### src/rtl/dnn_pkg.sv
// Shared constants and types for the 4-4-2 DNN output layer.
// Holds the default widths, the activation ceiling and the output-layer FSM encoding.
package dnn_pkg;

    localparam int IN_W_DEF  = 12;
    localparam int Q_W_DEF   = 5;
    localparam int W_W_DEF   = 5;
    localparam int SHIFT_DEF = 3;
    localparam int ACC_W_DEF = 12;

    localparam int ACT_MAX = 2**(Q_W_DEF-1) - 1;

    typedef enum logic [1:0] {
        IDLE = 2'd0,
        ACT  = 2'd1,
        MAC  = 2'd2,
        DONE = 2'd3
    } ol_state_t;

endpackage

### src/rtl/output_layer_seq_relu_quant.sv
// ReLU followed by a right shift and a clamp to the largest positive activation.
// Purely combinational; the result is always in the range 0..2^(Q_W-1)-1.
module relu_quant #(
    parameter int IN_W  = 12,
    parameter int Q_W   = 5,
    parameter int SHIFT = 3
) (
    input  logic signed [IN_W-1:0] raw_i,
    output logic signed [Q_W-1:0]  act_o
);

    localparam logic [IN_W-1:0] SAT = IN_W'(2**(Q_W-1) - 1);

    logic [IN_W-1:0] pos_s;
    logic [IN_W-1:0] shr_s;

    // Negative inputs clamp to zero, so the shift is on a non-negative value.
    always_comb begin
        if (raw_i[IN_W-1]) begin
            pos_s = '0;
        end else begin
            pos_s = raw_i;
        end
        shr_s = pos_s >> SHIFT;
        if (shr_s > SAT) begin
            act_o = SAT[Q_W-1:0];
        end else begin
            act_o = shr_s[Q_W-1:0];
        end
    end

endmodule

### src/rtl/output_layer_seq.sv
// Output layer of the 4-4-2 DNN: captures four hidden results, requantizes them and
// evaluates two output neurons with one shared multiply-accumulate over eight cycles.
module output_layer_seq
    import dnn_pkg::*;
#(
    parameter int IN_W  = IN_W_DEF,
    parameter int Q_W   = Q_W_DEF,
    parameter int W_W   = W_W_DEF,
    parameter int SHIFT = SHIFT_DEF,
    parameter int ACC_W = ACC_W_DEF
) (
    input  logic                    clk,
    input  logic                    rst,
    input  logic                    in_valid,
    input  logic signed [IN_W-1:0]  in0,
    input  logic signed [IN_W-1:0]  in1,
    input  logic signed [IN_W-1:0]  in2,
    input  logic signed [IN_W-1:0]  in3,
    input  logic signed [W_W-1:0]   w48,
    input  logic signed [W_W-1:0]   w58,
    input  logic signed [W_W-1:0]   w68,
    input  logic signed [W_W-1:0]   w78,
    input  logic signed [W_W-1:0]   w49,
    input  logic signed [W_W-1:0]   w59,
    input  logic signed [W_W-1:0]   w69,
    input  logic signed [W_W-1:0]   w79,
    output logic                    in_ready,
    output logic signed [ACC_W-1:0] out0,
    output logic signed [ACC_W-1:0] out1,
    output logic                    out_valid,
    output logic                    overrun
);

    localparam int PROD_W = Q_W + W_W;

    ol_state_t state_q, state_d;

    logic signed [IN_W-1:0]  in_s      [4];
    logic signed [W_W-1:0]   w8_s      [4];
    logic signed [W_W-1:0]   w9_s      [4];
    logic signed [IN_W-1:0]  raw_q     [4];
    logic signed [IN_W-1:0]  raw_d     [4];
    logic signed [Q_W-1:0]   act_new_s [4];
    logic signed [Q_W-1:0]   act_q     [4];
    logic signed [Q_W-1:0]   act_d     [4];
    logic signed [ACC_W-1:0] res_q     [2];
    logic signed [ACC_W-1:0] res_d     [2];

    logic [2:0]              cnt_q, cnt_d;
    logic signed [ACC_W-1:0] acc_q, acc_d;
    logic signed [ACC_W-1:0] out0_q, out0_d, out1_q, out1_d;
    logic                    out_valid_q, out_valid_d;
    logic                    overrun_q, overrun_d;

    logic signed [Q_W-1:0]    act_sel_s;
    logic signed [W_W-1:0]    w_sel_s;
    logic signed [PROD_W-1:0] prod_s;
    logic signed [ACC_W-1:0]  prod_ext_s;
    logic signed [ACC_W-1:0]  sum_s;

    assign in_s[0] = in0;
    assign in_s[1] = in1;
    assign in_s[2] = in2;
    assign in_s[3] = in3;
    assign w8_s[0] = w48;
    assign w8_s[1] = w58;
    assign w8_s[2] = w68;
    assign w8_s[3] = w78;
    assign w9_s[0] = w49;
    assign w9_s[1] = w59;
    assign w9_s[2] = w69;
    assign w9_s[3] = w79;

    for (genvar g = 0; g < 4; g++) begin : g_rq
        relu_quant #(
            .IN_W  (IN_W),
            .Q_W   (Q_W),
            .SHIFT (SHIFT)
        ) u_rq (
            .raw_i (raw_q[g]),
            .act_o (act_new_s[g])
        );
    end

    assign in_ready  = (state_q == IDLE) || (state_q == DONE);
    assign out0      = out0_q;
    assign out1      = out1_q;
    assign out_valid = out_valid_q;
    assign overrun   = overrun_q;

    // cnt[2] picks the neuron, cnt[1:0] the hidden input; the width rule keeps the sum from wrapping.
    always_comb begin
        act_sel_s = act_q[cnt_q[1:0]];
        if (cnt_q[2]) begin
            w_sel_s = w9_s[cnt_q[1:0]];
        end else begin
            w_sel_s = w8_s[cnt_q[1:0]];
        end
        prod_s     = PROD_W'(act_sel_s) * PROD_W'(w_sel_s);
        prod_ext_s = {{(ACC_W-PROD_W){prod_s[PROD_W-1]}}, prod_s};
        sum_s      = acc_q + prod_ext_s;
    end

    // State register.
    always_ff @(posedge clk) begin
        if (rst) begin
            state_q <= IDLE;
        end else begin
            state_q <= state_d;
        end
    end

    // Next-state logic.
    always_comb begin
        state_d = state_q;
        case (state_q)
            IDLE:    state_d = in_valid ? ACT : IDLE;
            ACT:     state_d = MAC;
            MAC:     state_d = (cnt_q == 3'd7) ? DONE : MAC;
            DONE:    state_d = in_valid ? ACT : IDLE;
            default: state_d = IDLE;
        endcase
    end

    // Datapath and output next values.
    always_comb begin
        raw_d       = raw_q;
        act_d       = act_q;
        res_d       = res_q;
        cnt_d       = cnt_q;
        acc_d       = acc_q;
        out0_d      = out0_q;
        out1_d      = out1_q;
        out_valid_d = 1'b0;
        overrun_d   = overrun_q | (in_valid & ~in_ready);
        case (state_q)
            IDLE: begin
                if (in_valid) begin
                    raw_d = in_s;
                end else begin
                    raw_d = raw_q;
                end
            end
            ACT: begin
                act_d = act_new_s;
                cnt_d = 3'd0;
                acc_d = '0;
            end
            MAC: begin
                cnt_d = cnt_q + 3'd1;
                if (cnt_q[1:0] == 2'd3) begin
                    res_d[cnt_q[2]] = sum_s;
                    acc_d           = '0;
                end else begin
                    acc_d = sum_s;
                end
            end
            DONE: begin
                out0_d      = res_q[0];
                out1_d      = res_q[1];
                out_valid_d = 1'b1;
                if (in_valid) begin
                    raw_d = in_s;
                end else begin
                    raw_d = raw_q;
                end
            end
            default: begin
                cnt_d = 3'd0;
                acc_d = '0;
            end
        endcase
    end

    // Datapath registers; reset abandons any job in flight and clears every output.
    always_ff @(posedge clk) begin
        if (rst) begin
            for (int i = 0; i < 4; i++) begin
                raw_q[i] <= '0;
                act_q[i] <= '0;
            end
            res_q[0]    <= '0;
            res_q[1]    <= '0;
            cnt_q       <= 3'd0;
            acc_q       <= '0;
            out0_q      <= '0;
            out1_q      <= '0;
            out_valid_q <= 1'b0;
            overrun_q   <= 1'b0;
        end else begin
            raw_q       <= raw_d;
            act_q       <= act_d;
            res_q       <= res_d;
            cnt_q       <= cnt_d;
            acc_q       <= acc_d;
            out0_q      <= out0_d;
            out1_q      <= out1_d;
            out_valid_q <= out_valid_d;
            overrun_q   <= overrun_d;
        end
    end

endmodule
### config.mk
export PLATFORM = asap7
export DESIGN_NAME = output_layer_seq
export DESIGN_NICKNAME = d
export VERILOG_FILES = /design/src/rtl/dnn_pkg.sv /design/src/rtl/output_layer_seq_relu_quant.sv /design/src/rtl/output_layer_seq.sv
export SDC_FILE = /design/constraint.sdc
export NUM_CORES = 1
export LEC_CHECK = 0
export BUFFER_PORTS_ARGS = -buffer_cell BUFx2_ASAP7_75t_R
export CORE_MARGIN = 1.2
export CORE_UTILIZATION = 45
export CORNER = TC
export DETAILED_ROUTE_END_ITERATION = 10
export MAX_ROUTING_LAYER = M5
export PLACE_DENSITY_LB_ADDON = 0.15
export SLEW_MARGIN = 10
export SYNTH_ARGS = -nofsm -noshare
export SYNTH_HDL_FRONTEND = slang
export SYNTH_HIERARCHICAL = 1
export SYNTH_MINIMUM_KEEP_SIZE = 0
export SYNTH_SLANG_ARGS = --single-unit
### constraint.sdc
# times in ps, capacitances in fF
create_clock -name clk -period 1150 [get_ports clk]
set_input_delay 230 -clock clk [delete_from_list [all_inputs] [get_ports clk]]
set_output_delay 230 -clock clk [all_outputs]
set_load 2 [all_outputs]
### asap7_excerpts/config.mk
# Some lines of asap7/config.mk
# The design's config.mk overrides what is set with ?=.
export DONT_USE_CELLS          = *x1p*_ASAP7* *xp*_ASAP7*
export DONT_USE_CELLS          += SDF* ICG*
export IO_PLACER_H             ?= M4
export IO_PLACER_V             ?= M5
export MIN_ROUTING_LAYER       ?= M2
export MIN_CLK_ROUTING_LAYER   ?= M4
export MAX_ROUTING_LAYER       ?= M7
### asap7_excerpts/tech.lef
# Some lines of asap7/lef/asap7_tech_1x_201209.lef
LAYER M2
  TYPE ROUTING ;
  DIRECTION HORIZONTAL ;
  WIDTH 0.018 ;
  PITCH 0.045 0.036 ;
END M2
LAYER M3
  TYPE ROUTING ;
  DIRECTION VERTICAL ;
  PITCH 0.036 ;
  WIDTH 0.018 ;
END M3
LAYER M4
  TYPE ROUTING ;
  DIRECTION HORIZONTAL ;
  PITCH 0.048 ;
  WIDTH 0.024 ;
END M4
LAYER M5
  TYPE ROUTING ;
  DIRECTION VERTICAL ;
  PITCH 0.048 ;
  WIDTH 0.024 ;
END M5
LAYER M6
  TYPE ROUTING ;
  DIRECTION HORIZONTAL ;
  PITCH 0.064 ;
  WIDTH 0.032 ;
END M6
LAYER M7
  TYPE ROUTING ;
  DIRECTION VERTICAL ;
  PITCH 0.064 ;
  WIDTH 0.032 ;
  TYPE ROUTING ;
  DIRECTION VERTICAL ;
END M7
# Some lines of asap7/lef/asap7sc7p5t_28_R_1x_220121a.lef
SITE asap7sc7p5t
  CLASS CORE ;
  SIZE 0.054 BY 0.270 ;
END asap7sc7p5t
### asap7_excerpts/setRC.tcl
# Some lines of asap7/setRC.tcl
# Resistance in kohm and capacitance in fF, per um of wire. Final timing uses extracted values instead.
set_layer_rc -layer M2 -resistance 4.62311E-02 -capacitance 1.84542E-01
set_layer_rc -layer M3 -resistance 3.63251E-02 -capacitance 1.53955E-01
set_layer_rc -layer M4 -resistance 2.03083E-02 -capacitance 1.89434E-01
set_layer_rc -layer M5 -resistance 1.93005E-02 -capacitance 1.71593E-01
set_layer_rc -layer M6 -resistance 1.18619E-02 -capacitance 1.76146E-01
set_layer_rc -layer M7 -resistance 1.25311E-02 -capacitance 1.47030E-01
set_wire_rc -signal -resistance 3.23151E-02 -capacitance 1.73323E-01
set_wire_rc -clock -resistance 5.13971E-02 -capacitance 1.44549E-01
### asap7_excerpts/cells.lib
/* Excerpt of the cell library that the flow read, with its values unchanged. It holds, for a
   selection of cell families, the type with the most instances after synthesis of the first run. It
   also covers part of the worst setup path after layout of the first run. Some of that path's arcs
   have their delay table, with only the index points near the path's slews and loads. Where several
   tables fit an arc's edges, the slowest sets its delay; tables that set no delay on this path are
   left out. All files have the units and conditions of the first. Other cells, attributes and
   tables are omitted. */
/* asap7/lib/NLDM/asap7sc7p5t_AO_RVT_TT_nldm_211120.lib.gz */
library (asap7sc7p5t_AO_RVT_TT_nldm_211120) {
  delay_model : table_lookup;
  capacitive_load_unit (1,ff);
  leakage_power_unit : "1pW";
  time_unit : "1ps";
  voltage_unit : "1V";
  nom_temperature : 25;
  nom_voltage : 0.7;
  operating_conditions (PVT_0P7V_25C) {
    process : 1;
    temperature : 25;
    voltage : 0.7;
  }
  lu_table_template (delay_template_7x7_x1) {
    variable_1 : input_net_transition;
    variable_2 : total_output_net_capacitance;
  }
  cell (AO21x1_ASAP7_75t_R) {
    area : 0.08748;
    leakage_power () {
      value : 121.333;
    }
    pin (Y) {
      direction : output;
      function : "(A1 * A2) + (B)";
    }
    pin (A1) {
      direction : input;
      capacitance : 0.556025;
    }
    pin (A2) {
      direction : input;
      capacitance : 0.57002;
    }
    pin (B) {
      direction : input;
      capacitance : 0.570737;
    }
  }
  cell (AO22x1_ASAP7_75t_R) {
    area : 0.13122;
    pin (Y) {
      direction : output;
      function : "(A1 * A2) + (B1 * B2)";
      timing () {
        related_pin : "B1";
        timing_sense : positive_unate;
        timing_type : combinational;
        when : "(!A1 * A2 * B2)";
        cell_rise (delay_template_7x7_x1) {
          index_1 ("5, 10, 20, 40");
          index_2 ("0.72, 1.44");
          values ( \
            "20.458, 24.0778", \
            "21.5785, 25.1825", \
            "23.7915, 27.3926", \
            "27.5009, 31.1866" \
          );
        }
      }
    }
    pin (A1) {
      direction : input;
      capacitance : 0.373286;
    }
    pin (A2) {
      direction : input;
      capacitance : 0.408576;
    }
    pin (B1) {
      direction : input;
      capacitance : 0.396932;
    }
    pin (B2) {
      direction : input;
      capacitance : 0.423442;
    }
  }
}
/* asap7/lib/NLDM/asap7sc7p5t_INVBUF_RVT_TT_nldm_220122.lib.gz */
library (asap7sc7p5t_INVBUF_RVT_TT_nldm_211120) {
  cell (INVx1_ASAP7_75t_R) {
    area : 0.04374;
    leakage_power () {
      value : 51.1588;
    }
    pin (Y) {
      direction : output;
      function : "!A";
    }
    pin (A) {
      direction : input;
      capacitance : 0.619928;
    }
  }
}
/* asap7/lib/NLDM/asap7sc7p5t_OA_RVT_TT_nldm_211120.lib.gz */
library (asap7sc7p5t_OA_RVT_TT_nldm_211120) {
  lu_table_template (delay_template_7x7_x1) {
    variable_1 : input_net_transition;
    variable_2 : total_output_net_capacitance;
  }
  cell (OA211x2_ASAP7_75t_R) {
    area : 0.11664;
    leakage_power () {
      value : 158.446;
    }
    pin (Y) {
      direction : output;
      function : "(A1 * B * C) + (A2 * B * C)";
    }
    pin (A1) {
      direction : input;
      capacitance : 0.488092;
    }
    pin (A2) {
      direction : input;
      capacitance : 0.516908;
    }
    pin (B) {
      direction : input;
      capacitance : 0.393812;
    }
    pin (C) {
      direction : input;
      capacitance : 0.404454;
    }
  }
  cell (OA21x2_ASAP7_75t_R) {
    area : 0.10206;
    pin (Y) {
      direction : output;
      function : "(A1 * B) + (A2 * B)";
      timing () {
        related_pin : "A1";
        timing_sense : positive_unate;
        timing_type : combinational;
        cell_rise (delay_template_7x7_x1) {
          index_1 ("20, 40, 80, 160");
          index_2 ("1.44, 2.88");
          values ( \
            "25.8528, 29.4723", \
            "31.4207, 35.1185", \
            "39.0918, 42.889", \
            "49.5126, 53.5061" \
          );
        }
      }
    }
    pin (A1) {
      direction : input;
      capacitance : 0.554684;
    }
    pin (A2) {
      direction : input;
      capacitance : 0.584891;
    }
    pin (B) {
      direction : input;
      capacitance : 0.572654;
    }
  }
}
/* asap7/lib/NLDM/asap7sc7p5t_SEQ_RVT_TT_nldm_220123.lib */
library (asap7sc7p5t_SEQ_RVT_TT_nldm_220123) {
  cell (DFFHQNx1_ASAP7_75t_R) {
    area : 0.2916;
    leakage_power () {
      value : 229.737;
    }
    pin (QN) {
      direction : output;
      function : "IQN";
    }
    pin (CLK) {
      direction : input;
      capacitance : 0.474736;
    }
    pin (D) {
      direction : input;
      capacitance : 0.558822;
    }
    ff (IQN,IQNN) {
      clocked_on : "CLK";
      next_state : "!D";
    }
  }
}
/* asap7/lib/NLDM/asap7sc7p5t_SIMPLE_RVT_TT_nldm_211120.lib.gz */
library (asap7sc7p5t_SIMPLE_RVT_TT_nldm_211120) {
  lu_table_template (delay_template_7x7_x1) {
    variable_1 : input_net_transition;
    variable_2 : total_output_net_capacitance;
  }
  cell (FAx1_ASAP7_75t_R) {
    area : 0.20412;
    pin (CON) {
      direction : output;
      function : "(!A * !B) + (!A * !CI) + (!B * !CI)";
    }
    pin (SN) {
      direction : output;
      function : "(A * B * !CI) + (A * !B * CI) + (!A * B * CI) + (!A * !B * !CI)";
      timing () {
        related_pin : "A";
        timing_sense : non_unate;
        timing_type : combinational;
        cell_fall (delay_template_7x7_x1) {
          index_1 ("5, 10, 20");
          index_2 ("1.44, 2.88, 5.76");
          values ( \
            "51.3093, 78.3153, 132.082", \
            "52.9734, 79.995, 133.815", \
            "55.8425, 82.9065, 136.755" \
          );
        }
      }
    }
    pin (A) {
      direction : input;
      capacitance : 1.82696;
    }
    pin (B) {
      direction : input;
      capacitance : 1.99671;
    }
    pin (CI) {
      direction : input;
      capacitance : 1.49446;
    }
  }
  cell (NAND2x1_ASAP7_75t_R) {
    area : 0.08748;
    leakage_power () {
      value : 91.2355;
    }
    pin (Y) {
      direction : output;
      function : "(!A) + (!B)";
      timing () {
        related_pin : "B";
        timing_sense : negative_unate;
        timing_type : combinational;
        cell_fall (delay_template_7x7_x1) {
          index_1 ("5, 10");
          index_2 ("0.72, 1.44, 2.88");
          values ( \
            "6.5223, 8.65977, 12.8212", \
            "8.14373, 10.2745, 14.4145" \
          );
        }
      }
    }
    pin (A) {
      direction : input;
      capacitance : 0.990183;
    }
    pin (B) {
      direction : input;
      capacitance : 0.990331;
    }
  }
}
# Yosys cells after proc, flatten, opt, wreduce, memory -nomap -nowiden

Cells that the tools add are included.
W data, S select, Z words.

Flip-flop bits (word level): 135
Output and inout port bits: 27
Logic and storage cells: 72

$add $sub $neg: 2
$mul: 1
$lt $le $gt $ge: 7
Eq/ne operators: 5
Multiplexer cells: 28
Bitwise operators: 5
Reduce and logical (&&, ||, !) cells: 7

Operators with widths:

| operator              | number |
|---|---|
| $mux W5               | 11 |
| $mux W11              | 4 |
| $gt A9 B4 Y1 const B  | 4 |
| $bmux W5 S2           | 3 |
| $bwmux W24            | 1 |
| $mux W12              | 2 |
| $pmux W12 S2          | 1 |
| $add A12 B10 Y12      | 1 |
| $demux W12 S1         | 1 |
| $mul A5 B5 Y10        | 1 |
| $eq A2 B2 Y1 const B  | 3 |
| $pmux W2 S3           | 1 |
| $pmux W3 S2           | 1 |
| $reduce_and A2 Y1     | 2 |
| $add A3 B1 Y3 const B | 1 |
| $eq A3 B3 Y1 const B  | 1 |
| $ge A3 B3 Y1 const B  | 1 |
| $mux W1               | 3 |
| $not A2 Y3            | 1 |
| $eq A2 B1 Y1 const B  | 1 |
| $ge A2 B2 Y1 const B  | 1 |
| $logic_not A2 Y1      | 1 |
| $lt A2 B1 Y1 const B  | 1 |
| $not A1 Y2            | 1 |
| 7 further kinds       | 7 |

# Longest topological paths before layout

Gate-level depths: netlist of the first run.

Word-level depth: 9
Depth in mapped cells: 24

# Modules after synthesis

The synthesis of the first run kept the hierarchy.

Modules (own cells, without submodules):

| module           | times used | cells each | area an instance (µm²) |
|---|---|---|---|
| output_layer_seq | 1          | 833        | 106.449 |
| relu_quant       | 4          | 8          | 0.671 |

# Least setup slack after synthesis of the first run

No wires, ideal clock.

Path kind: input port to flip-flop
From: in w58[0]
To: reg acc_q[10]
Setup time: 5.4 ps
Arrival time: 1046.4 ps
Data required time: 1144.6 ps
Slack: 98.3 ps
Cell stages on the path: 21
Path through: OR2x2 -> OAI21x1 -> AOI211x1 -> NAND2x1 -> INVx1 -> FAx1 -> FAx1 -> FAx1 -> FAx1 -> INVx1 -> FAx1 -> FAx1 -> OA21x2 -> OA21x2 -> OA22x2 -> MAJx2 -> OA22x2 -> XNOR2x2 -> XNOR2x2 -> AO22x1 -> AND2x2

Cells in the longest elaborated chain, start to end: 8

Ends and longest elaborated chain:

| item                                       | line                    | text |
|---|---|---|
| from (decl)                                | output_layer_seq.sv:20  | `input logic signed [W_W-1:0] w58,` |
| $bmux W5 S2                                | output_layer_seq.sv:97  | `w_sel_s = w8_s[cnt_q[1:0]];` |
| $mux W5 (not written as such) (2 in a row) | output_layer_seq.sv:97  |  |
| $mux W5                                    | output_layer_seq.sv:94  | `if (cnt_q[2]) begin` |
| $mul A5 B5 Y10                             | output_layer_seq.sv:99  | `prod_s = PROD_W'(act_sel_s) * PROD_W'(w_sel_s);` |
| $add A12 B10 Y12                           | output_layer_seq.sv:101 | `sum_s = acc_q + prod_ext_s;` |
| $mux W12                                   | output_layer_seq.sv:151 | `if (cnt_q[1:0] == 2'd3) begin` |
| $pmux W12 S2                               | output_layer_seq.sv:136 | `case (state_q)` |
| to (signal assigned)                       | output_layer_seq.sv:185 | `acc_q <= '0;` |
| to (signal assigned)                       | output_layer_seq.sv:195 | `acc_q <= acc_d;` |
| to (decl)                                  | output_layer_seq.sv:50  | `logic signed [ACC_W-1:0] acc_q, acc_d;` |

Every way passes these cells. The select of a mux whose other input is x is not followed.
A chain may end at the register's enable or synchronous reset.

# Worst setup path in the final report of the first run

From: in w48[3]
To: reg acc_q[10]

Cells in the longest elaborated chain, start to end: 8

Ends and longest elaborated chain:

| item                                       | line                    | text |
|---|---|---|
| from (decl)                                | output_layer_seq.sv:19  | `input logic signed [W_W-1:0] w48,` |
| $bmux W5 S2                                | output_layer_seq.sv:97  |  |
| $mux W5 (not written as such) (2 in a row) | output_layer_seq.sv:97  |  |
| $mux W5                                    | output_layer_seq.sv:94  |  |
| $mul A5 B5 Y10                             | output_layer_seq.sv:99  |  |
| $add A12 B10 Y12                           | output_layer_seq.sv:101 |  |
| $mux W12                                   | output_layer_seq.sv:151 |  |
| $pmux W12 S2                               | output_layer_seq.sv:136 |  |

Every way passes these cells. The select of a mux whose other input is x is not followed.

# The excerpt's cells in the synthesized netlist of the first run

Instances and area:

| library cell                  | number | area of all instances (µm²) |
|---|---|---|
| DFFHQNx1                      | 135    | 39.366 |
| OA211x2                       | 134    | 15.630 |
| INVx1                         | 129    | 5.642 |
| NAND2x1                       | 106    | 9.273 |
| AO21x1                        | 78     | 6.823 |
| FAx1                          | 26     | 5.307 |
| OA21x2                        | 20     | 2.041 |
| AO22x1                        | 5      | 0.656 |
| types not in the excerpt (28) | 232    | 24.392 |
| all cells                     | 865    | 109.131 |

# Slew, load and delay along the final worst setup path of the first run

Loads are pin plus wire capacitance. Wire resistance can move a delay away from a plain table lookup.

Path kind: input port to flip-flop
Arrival at the input port: 230.0 ps

Arc by arc:

| library cell | pins    | edges      | input wire delay (ps) | input transition (ps) | fanout | load (fF) | arc delay (ps) |
|---|---|---|---|---|---|---|---|
| BUFx2        | A->Y    | rise->rise | 0.0                   | 0.1                   | 1      | 1.05      | 14.5 |
| NAND2x1      | B->Y    | rise->fall | 0.1                   | 9.0                   | 1      | 0.60      | 7.4 |
| OA211x2      | B->Y    | fall->fall | 0.1                   | 15.9                  | 1      | 0.61      | 36.5 |
| OR3x1        | C->Y    | fall->fall | 0.0                   | 14.2                  | 2      | 1.78      | 34.8 |
| NAND2x1      | A->Y    | fall->rise | 0.2                   | 19.7                  | 5      | 5.30      | 33.7 |
| AND2x2       | B->Y    | rise->rise | 1.0                   | 55.1                  | 2      | 2.92      | 35.4 |
| FAx1         | A->SN   | rise->fall | 0.1                   | 19.2                  | 1      | 2.14      | 68.4 |
| FAx1         | B->CON  | fall->rise | 0.1                   | 67.2                  | 1      | 2.10      | 50.9 |
| FAx1         | CON->SN | rise->fall | 0.0                   | 64.0                  | 1      | 1.56      | 28.3 |
| FAx1         | CI->CON | fall->rise | 0.1                   | 51.8                  | 3      | 2.44      | 47.2 |
| FAx1         | CON->SN | rise->fall | 0.0                   | 66.4                  | 1      | 1.53      | 28.6 |
| FAx1         | CI->CON | fall->rise | 0.1                   | 50.9                  | 3      | 3.32      | 54.0 |
| FAx1         | CON->SN | rise->fall | 0.0                   | 81.1                  | 1      | 0.66      | 23.4 |
| INVx1        | A->Y    | fall->rise | 0.0                   | 34.9                  | 1      | 1.75      | 20.8 |
| FAx1         | CI->CON | rise->fall | 0.2                   | 24.5                  | 4      | 4.08      | 39.8 |
| FAx1         | CI->CON | fall->rise | 0.6                   | 64.2                  | 4      | 2.96      | 55.6 |
| OA21x2       | A1->Y   | rise->rise | 0.2                   | 76.9                  | 1      | 0.61      | 36.3 |
| OA21x2       | A2->Y   | rise->rise | 0.0                   | 11.8                  | 1      | 0.54      | 20.2 |
| OA22x2       | B1->Y   | rise->rise | 0.0                   | 8.4                   | 3      | 3.02      | 27.0 |
| MAJx2        | C->Y    | rise->rise | 0.6                   | 20.8                  | 1      | 0.65      | 25.0 |
| OA22x2       | A2->Y   | rise->rise | 0.1                   | 11.7                  | 1      | 1.08      | 22.7 |
| XNOR2x2      | A->Y    | rise->fall | 0.1                   | 10.6                  | 1      | 1.00      | 34.5 |
| XNOR2x2      | B->Y    | fall->rise | 0.1                   | 10.3                  | 3      | 2.96      | 33.0 |
| AO22x1       | B1->Y   | rise->rise | 0.4                   | 19.7                  | 1      | 0.81      | 24.1 |
| AND2x2       | B->Y    | rise->rise | 0.1                   | 16.1                  | 1      | 0.60      | 20.8 |

Arrival time: 1057.3 ps
Data required time: 1213.4 ps
Slack: 156.2 ps

==> results of run 1 <==
[flip-flops by register name, indices dropped and copies added, names as in the netlist]
name / count
state_q: 2
overrun: 1
raw_q: 36
out1: 12
out_valid: 1
act_q: 20
res_q: 24
out0: 12
cnt_q: 3
acc_q: 12
[layout by cell type (no fill, tap or decap), types with 7 or more instances in the layout]
cell	instances
XOR2x2	9
BUFx10	21
OA21x2	20
NOR2x1	22
OR2x2	10
BUFx3	7
OA211x2	122
NAND2x1	106
XNOR2x2	29
AO21x1	66
FAx1	26
INVx1	116
DFFHQNx1	123
BUFx2	105
AND2x2	26
OR3x1	12
[worst min-delay path by stage]
stage | end | slack [ps] | cells after the start
after global routing | acc_q[0]$_SDFFE_PP0P_ | 74 | 2
after CTS | acc_q[0]$_SDFFE_PP0P_ | 72 | 2
after floorplan | acc_q[0]$_SDFFE_PP0P_ | 68 | 2
after detailed placement | acc_q[0]$_SDFFE_PP0P_ | 71 | 2
final | acc_q[0]$_SDFFE_PP0P_ | 71 | 2
after global placement | acc_q[0]$_SDFFE_PP0P_ | 70 | 2
[stage by stage]
step | cells | utilization (%) | hold WS, ps | area [µm²] | worst slack [ps]
after floorplan | 817 | - | 68.0 | 103 | 98.3
after global routing | 1006 | 52.0 | 73.8 | 116 | 122
after CTS | 1006 | 52.0 | 71.5 | 116 | 153
after detailed placement | 974 | 48.9 | 71.1 | 109 | 72.2
final | 1006 | 52.0 | 71.2 | 116 | 156
after global placement | 974 | 48.9 | 69.7 | 109 | 78.2
[per-layer routing]
| metal | wire length (µm) | vias to the layer above | part of all wire [%] |
|---|---|---|---|
| M7 | 0 | - | 0 |
| M5 | 69 | 0 | 3.7 |
| M2 | 712 | 3782 | 38 |
| M1 | - | 2791 | - |
| M6 | 0 | 0 | 0 |
| M3 | 990 | 268 | 53 |
| M4 | 96 | 84 | 5.1 |
[layout make-up]
type	instances	area, µm²
fill	1154	107
tap	110	3.21
inverter	119	5.25
timing repair buffer	112	8.27
sequential	123	35.9
multi-input combinational	506	56.3
clock buffer	27	6.25
tie	4	0.175
clock inverter	5	0.729
[power groups by stage]
stage	Combinational [W]	Clock (W)	Sequential [W]
after floorplan	0.000161	0	0.000151
after global placement	0.000176	0	0.000152
after detailed placement	0.000177	0	0.000152
after CTS	0.000178	0.000177	0.000148
after global routing	0.000186	0.000181	0.000148
final	0.000176	0.000176	0.000148
[worst min-delay path, cell delays in order (launching register included)]
cell and delay, ps:
DFFHQNx1 54, AO21x1 20, AOI21x1 10
==> reports/metrics.csv, run 1 <==
stage,metric,value,unit
placed_design,post-dp-hpwl,1380,µm
pwr,sw_frac_of_total,30.4,%
grt,use_m2,15.6,%
clocking,clk_latency,85,ps
grt,grt_overflow,0,
routing,drt_wl_total,1870,µm
sta,grt_setup_unrepaired,false,
setup_path,critPathMaxFanout,5,
pwr,clock_power_share,35.1,%
pwr,p_sw,0.000152,W
setup_path,crit_start,w48[3],
sta,max_freq,1.01,GHz
grt,grt_use_m4,2.34,%
pwr,p_int,0.000348,W
floorplan,die_w,17.5,µm
logic_synthesis,synth_nets,934,
cells_and_area,syn_to_final_growth,13.0,%
floorplan,fp.dieH,17.5,µm
routing,ant_nets,0,
pwr,power_leakage,106,nW
floorplan,core_area,223,µm²
setup_path,end_kind,flip-flop,
routing,routedWlPerCell,1.86,µm
grt,grt_pass1_vias,6887,
setup_path,reg2reg_depth,22,
floorplan,start_util,46.0,%
clocking,htree_levels,4,
status,status,"complete, no violations",
routing,first_pass_iters,4,
logic_synthesis,syn_avg_cell_area,0.126,µm²
sta,fin_skew,8.09,ps
setup_path,cp.arrival,1057,ps
sta,post-route-min-period,994,ps
setup_path,worstPathCellList,BUFx2 -> NAND2x1 -> OA211x2 -> OR3x1 -> NAND2x1 -> AND2x2 -> FAx1 -> FAx1 -> FAx1 -> FAx1 -> INVx1 -> FAx1 -> FAx1 -> OA21x2 -> OA21x2 -> OA22x2 -> MAJx2 -> OA22x2 -> XNOR2x2 -> XNOR2x2 -> AO22x1 -> AND2x2,
floorplan,dieArea,306,µm²
routing,num_vias,6925,
sta,post-route-period-util,86.4,%
setup_path,required,1213,ps
routing,drt-initial-drc-count,207,
floorplan,placementRows,55,
routing,drc,0,
setup_path,crit_family,adder cells,
clocking,cts_resized,0,
clocking,clkTransAtPathRegs,14,ps
setup_path,critical_path_class,primary input to flip-flop,
pwr,peakVddDrop,1590,µV
sta,worstMarginPinSlew,247,ps
pwr,power.total,0.000500,W
sta,relSlewSlack,22.7,%
cells_and_area,finalNetCount,1000,
setup_path,slowest_delay,79,ps
routing,via_per_inst,6.88,
sta,slew_viol_final,0,
grt,track_usage,9.90,%
clocking,cts_setup_buffers,0,
floorplan,ios,118,
logic_synthesis,netlist_instances,817,
grt,gr-max-usage-layer,M3,
clocking,cts_tree,done,
logic_synthesis,ys_warn_count,36,
logic_synthesis,syn-cell-area,103,µm²
clocking,clock-sinks,123,
hold_path,min_path_type,flip-flop to flip-flop,
sta,final-setup-viol-count,0,
run,cap_violations,0,
setup_path,r2r-end,acc_q[10]$_SDFFE_PP0P_,
cells_and_area,antennaDiodeCount,0,
setup_path,rrSetupSlack,164,ps
placed_design,io_buffers,105,
clocking,hold_buffers,0,
sta,finalHoldViolCount,0,
setup_path,cp-start-kind,primary input,
setup_path,cp_common_cell,FAx1,
pwr,power.density,4310,nW/µm²
setup_path,cp.buffers_inverters,2,
grt,grt_pass1_wl,3100,µm
cells_and_area,drive_above_1_share,41.9,%
hold_path,hold_path.startpoint,acc_q[0]$_SDFFE_PP0P_,
grt,grt_max_degree,83,
sta,tns,0,ps
clocking,cts_buffers,17,
placed_design,gp_congestion,0.565,
grt,use_m3,16.5,%
clocking,clockBufferDepth,2,
pwr,sequentialPowerShare,29.6,%
setup_path,cp_slowest_cell,FAx1,
setup_path,cp.depth,22,
setup_path,critPathCapture,acc_q[10]$_SDFFE_PP0P_,
setup_path,rr_startpoint,cnt_q[0]$_SDFFE_PP0P_,
pwr,pwr-share-comb,35.3,%
clocking,cts_root_buf,BUFx4,
No activity file was read; power rests on OpenSTA's default activity.
==> run 2: changes to the inputs <==
- CAP_MARGIN: default -> 20
- CTS_BUF_LIST: default -> BUFx4_ASAP7_75t_R
==> run 2 against run 1 <==
  * Final cell count stayed put
  * Fmax is 0.25% lower
  * Clock power is 52% lower
  * Critical endpoint unchanged
  * Hold slack worse by 0.21 ps
  * Register-to-register slack hardly changed
  * First-iteration DRC count is 2.9% lower
  * Total power is 18% lower
==> reports/metrics.csv, run 2 (synthesis gave the netlist of run 1 again) <==
stage,metric,value,unit,change
cells_and_area,largest-register,raw_q,,
clocking,clk_latency,77,ps,-8 ps
grt,grt_pass1_vias,6838,,-0.71%
setup_path,required,1209,ps,-4 ps
pwr,sw_frac_of_total,36.2,%,+5.7 points
pwr,peakVddDrop,1180,µV,-26%
setup_path,reg2reg_depth,22,,unchanged
placed_design,placed_area,109,µm²,unchanged
pwr,clock_power_share,20.9,%,-14 points
sta,tns,0,ps,unchanged
clocking,cts_root_buf,BUFx4,,
cells_and_area,reg.largest.list,"raw_q: 36 flops, res_q: 24 flops, act_q: 20 flops",,
cells_and_area,layout_commonest_cell,DFFHQNx1,,
grt,grt_overflow,0,,unchanged
clocking,cts_buffers,17,,unchanged
placed_design,placedCellCount,974,,unchanged
clocking,cts_resized,0,,unchanged
pwr,sequentialPowerShare,35.9,%,+6.3 points
sta,post-route-period-util,86.6,%,+0.22 points
routing,via_per_inst,6.87,,-0.13%
routing,drt_wl_total,1850,µm,-0.75%
routing,drc,0,,unchanged
sta,grt_setup_unrepaired,false,,
setup_path,end_kind,flip-flop,,
cells_and_area,postLayoutCoreUtil,50.3,%,-1.7 points
routing,num_vias,6916,,-0.13%
sta,relSlewSlack,22.4,%,-0.24 points
grt,grt_pass1_wl,3080,µm,-0.52%
routing,ant_nets,0,,unchanged
pwr,p_int,0.000261,W,-25%
cells_and_area,antennaDiodeCount,0,,unchanged
sta,fin_skew,7.78,ps,-0.304 ps
clocking,hold_buffers,0,,unchanged
status,status,"complete, no violations",,
pwr,power.density,3640,nW/µm²,-16%
floorplan,start_util,46.0,%,unchanged
floorplan,fp.dieH,17.5,µm,unchanged
routing,drt-initial-drc-count,201,,-2.9%
cells_and_area,largest_reg_flops,36,,unchanged
floorplan,core_area,223,µm²,unchanged
setup_path,critical_path_class,primary input to flip-flop,,
cells_and_area,mostFrequentLayoutCells,"123 x DFFHQNx1, 122 x OA211x2, 116 x INVx1",,
placed_design,gp_congestion,0.565,,unchanged
hold_path,min_path_type,flip-flop to flip-flop,,
setup_path,cp-start-kind,primary input,,
grt,grt_max_degree,83,,unchanged
sta,max_freq,1.00,GHz,-0.25%
pwr,p_sw,0.000148,W,-2.9%
grt,track_usage,9.85,%,-0.050 points
cells_and_area,finalInstanceArea,112,µm²,-3.3%
sta,finalHoldViolCount,0,,unchanged
setup_path,critPathMaxFanout,5,,unchanged
cells_and_area,drive_above_1_share,41.9,%,unchanged
clocking,cts_setup_buffers,0,,unchanged
placed_design,io_buffers,105,,unchanged
setup_path,cp.arrival,1056,ps,about the same
cells_and_area,syn_to_final_growth,9.30,%,
sta,slew_viol_final,0,,unchanged
clocking,cts_tree,done,,
sta,worstMarginPinSlew,248,ps,+0.753 ps
hold_path,hold_depth,2,,unchanged
pwr,power_leakage,99.0,nW,-6.4%
floorplan,dieArea,306,µm²,unchanged
routing,first_pass_iters,4,,unchanged
floorplan,ios,118,,unchanged
pwr,pwr-share-comb,43.3,%,+8.0 points
clocking,clock-sinks,123,,unchanged
cells_and_area,fin_cells,1006,,unchanged
clocking,htree_levels,4,,unchanged
run,cap_violations,0,,unchanged
routing,routedWlPerCell,1.84,µm,-0.75%
clocking,clockBufferDepth,2,,unchanged
clocking,clkTransAtPathRegs,22,ps,+8 ps
cells_and_area,finalNetCount,1000,,unchanged
sta,whs,71.0,ps,-0.208 ps
floorplan,placementRows,55,,unchanged
sta,post-route-min-period,996,ps,+2.53 ps
placed_design,post-dp-hpwl,1380,µm,unchanged
floorplan,die_w,17.5,µm,unchanged
sta,final-setup-viol-count,0,,unchanged
==> run 2: per-layer routing <==
metal | vias up | routed length, µm | global-route usage [%]
M1 | 2791 | - | -
M3 | 260 | 978 | 16.3
M6 | 0 | 0 | -
M4 | 84 | 98 | 2.38
M5 | 0 | 70 | 2.48
M2 | 3781 | 706 | 15.6
M7 | - | 0 | -
==> run 2: worst paths after layout <==
kind,start,slack (ps),to
worst max-delay path,w48[3],154,acc_q[10]$_SDFFE_PP0P_
worst max register to register,cnt_q[0]$_SDFFE_PP0P_,164,acc_q[10]$_SDFFE_PP0P_
worst min-delay path,acc_q[0]$_SDFFE_PP0P_,71,acc_q[0]$_SDFFE_PP0P_
worst min register to register,acc_q[0]$_SDFFE_PP0P_,71,acc_q[0]$_SDFFE_PP0P_
==> run 2: power groups by stage <==
stage | clock (W) | sequential [W] | combinational, W
6_report | 0.0000853 | 0.000147 | 0.000177
5_1_grt | 0.0000901 | 0.000147 | 0.000186
4_1_cts | 0.0000861 | 0.000147 | 0.000178
3_5_place_dp | 0 | 0.000152 | 0.000177
3_3_place_gp | 0 | 0.000152 | 0.000176
2_1_floorplan | 0 | 0.000151 | 0.000161
==> run 2: final cells by class <==
type                            instances  area [µm²]
Timing Repair Buffer                  112        8.27
Tie cell                                4       0.175
Clock buffer                           17        1.74
Sequential cell                       123        35.9
Multi-Input combinational cell        506        56.3
Inverter                              119        5.25
Tap cell                              110        3.21
Fill cell                            1169         111
Clock inverter                         15        1.43
==> run 2: metrics by stage <==
step                      worst slack, ps  total power, W
after floorplan                      98.3        0.000311
after global placement               78.2        0.000328
after detailed placement             72.2        0.000330
after CTS                             149        0.000411
after global routing                  120        0.000423
final                                 154        0.000409
==> run 2: critical path, stage by stage <==
cell,delay [ps]
BUFx2,14
NAND2x1,7
OA211x2,36
OR3x1,35
NAND2x1,34
AND2x2,35
FAx1,68
FAx1,79
FAx1,76
FAx1,77
INVx1,21
FAx1,40
FAx1,55
OA21x2,36
OA21x2,20
OA22x2,27
MAJx2,25
OA22x2,23
XNOR2x2,35
XNOR2x2,33
AO22x1,24
AND2x2,21
==> run 3: changes to the inputs <==
- BUFFER_PORTS_ARGS: -buffer_cell BUFx2_ASAP7_75t_R -> default
- DONT_BUFFER_PORTS: default -> 1
==> run 3 against run 2 <==
  * Total power is 0.62% lower
  * Clock skew is 0.082 ps lower
  * Global-route usage is 0.27 points lower
  * Design area is 6.7% lower
  * Routed wire length is 3.5% lower
  * Sequential cell count stayed put
  * Final cell count is 11% lower
  * Die area stayed put
  * First-iteration DRC count is 22% lower
  * Clock power is 5.3% higher
  * Combinational power is 4% lower
  * Sequential share of layout area is 2.3 points higher
==> reports/metrics.csv, run 3 (synthesis gave the netlist of run 1 again) <==
stage,metric,value,unit,change
clocking,clock-sinks,123,,unchanged
grt,grt_overflow,0,,unchanged
clocking,htree_levels,4,,unchanged
routing,drt_wl_total,1790,µm,-3.5%
clocking,cts_resized,0,,unchanged
placed_design,placedCellCount,868,,-11%
clocking,cts_buffers,17,,unchanged
cells_and_area,syn_to_final_growth,2.00,%,
cells_and_area,layout_commonest_cell,DFFHQNx1,,
cells_and_area,postLayoutCoreUtil,47.0,%,-3.4 points
pwr,power_leakage,90.6,nW,-8.5%
cells_and_area,mostFrequentLayoutCells,"123 x DFFHQNx1, 122 x OA211x2, 115 x INVx1",,
routing,drc,0,,unchanged
floorplan,fp.dieH,17.5,µm,unchanged
sta,post-route-min-period,970,ps,-25.9 ps
grt,track_usage,9.59,%,-0.27 points
sta,final-setup-viol-count,0,,unchanged
setup_path,critPathMaxFanout,28,,+23
routing,first_pass_iters,4,,unchanged
sta,grt_setup_unrepaired,false,,
cells_and_area,reg.largest.list,"raw_q: 36 flops, res_q: 24 flops, act_q: 20 flops",,
cells_and_area,fin_cells,900,,-11%
clocking,hold_buffers,0,,unchanged
sta,post-route-period-util,84.4,%,-2.3 points
grt,grt_pass1_wl,2940,µm,-4.5%
sta,fin_skew,7.70,ps,-0.0821 ps
pwr,power.density,3880,nW/µm²,+6.5%
routing,drt-initial-drc-count,156,,-22%
grt,grt_pass1_vias,6305,,-7.8%
floorplan,ios,118,,unchanged
floorplan,start_util,46.0,%,unchanged
routing,num_vias,6368,,-7.9%
hold_path,min_path_type,flip-flop to flip-flop,,
sta,tns,0,ps,unchanged
routing,ant_nets,0,,unchanged
floorplan,core_area,223,µm²,unchanged
placed_design,io_buffers,0,,-100%
sta,worstMarginPinSlew,246,ps,-2.30 ps
cells_and_area,largest-register,raw_q,,
cells_and_area,drive_above_1_share,34.2,%,-7.7 points
clocking,clk_latency,78,ps,about the same
grt,grt_max_degree,87,,+4.8%
sta,whs,69.8,ps,-1.20 ps
placed_design,post-dp-hpwl,1330,µm,-3.6%
setup_path,required,1215,ps,+6 ps
floorplan,placementRows,55,,unchanged
clocking,clockBufferDepth,2,,unchanged
sta,slew_viol_final,0,,unchanged
clocking,cts_setup_buffers,0,,unchanged
floorplan,dieArea,306,µm²,unchanged
clocking,cts_root_buf,BUFx4,,
clocking,clkTransAtPathRegs,24,ps,+2 ps
run,cap_violations,0,,unchanged
placed_design,gp_congestion,0.546,,-3.3%
cells_and_area,antennaDiodeCount,0,,unchanged
sta,relSlewSlack,23.2,%,+0.72 points
setup_path,critical_path_class,flip-flop to flip-flop,,
sta,max_freq,1.03,GHz,+2.7%
setup_path,end_kind,flip-flop,,
floorplan,die_w,17.5,µm,unchanged
clocking,cts_tree,done,,
sta,finalHoldViolCount,0,,unchanged
cells_and_area,largest_reg_flops,36,,unchanged
routing,routedWlPerCell,1.99,µm,+7.9%
routing,via_per_inst,7.08,,+2.9%
setup_path,cp-start-kind,flip-flop,,
cells_and_area,finalNetCount,894,,-11%
pwr,peakVddDrop,1330,µV,+13%
setup_path,cp.arrival,1036,ps,-20 ps
status,status,"complete, no violations",,
## run 3: worst paths after layout
kind | start | end | slack (ps) | cells past startpoint
max | cnt_q[0]$_SDFFE_PP0P_ | acc_q[10]$_SDFFE_PP0P_ | 180 | 22
max reg2reg | cnt_q[0]$_SDFFE_PP0P_ | acc_q[10]$_SDFFE_PP0P_ | 180 | 22
min | acc_q[0]$_SDFFE_PP0P_ | acc_q[0]$_SDFFE_PP0P_ | 70 | 2
min reg2reg | acc_q[0]$_SDFFE_PP0P_ | acc_q[0]$_SDFFE_PP0P_ | 70 | 2
## run 3: layout make-up
cell class / instances / area, µm²
clock buffers: 17 / 1.74
clock inverters: 15 / 1.66
fillers: 1187 / 118
inverters: 119 / 5.26
multi-input cells: 506 / 56.3
flip-flops and latches: 123 / 35.9
well taps: 110 / 3.21
tie cells: 4 / 0.175
repair buffers: 6 / 0.525
## run 3: power by group
part            total, W  internal, W  switching (W)
Clock          0.0000898    0.0000337      0.0000562
Sequential      0.000147     0.000141     0.00000554
Combinational   0.000170    0.0000833      0.0000864
## run 3: layer usage
metal	global-route usage (%)	share of wire (%)	wire length (µm)	vias up
M3	15.6	51	913	256
M5	2.84	5.4	96	0
M1	-	-	-	2578
M6	-	0	0	0
M2	14.9	37	665	3453
M4	2.60	6.4	114	81
M7	-	0	0	-
## run 3: metrics by stage
step                setup slack (ps)  area (µm²)  power (W)
finish                           180         105   0.000406
global route                     127         105   0.000421
CTS                              168         105   0.000409
detailed placement              90.3         101   0.000323
global placement                96.8         101   0.000321
floorplan                       98.3         103   0.000311
## run 3: critical path, cell delays in order, from the launching register on
cell      delay (ps)
DFFHQNx1          83
BUFx3             58
NAND2x1           15
OA211x2           37
OR3x1             35
NAND2x1           33
AND2x2            35
FAx1              68
FAx1              80
FAx1              73
FAx1              76
INVx1             20
FAx1              38
FAx1              55
OA21x2            36
OA21x2            20
OA22x2            27
MAJx2             25
OA22x2            23
XNOR2x2           34
XNOR2x2           32
AO22x1            23
AND2x2            21
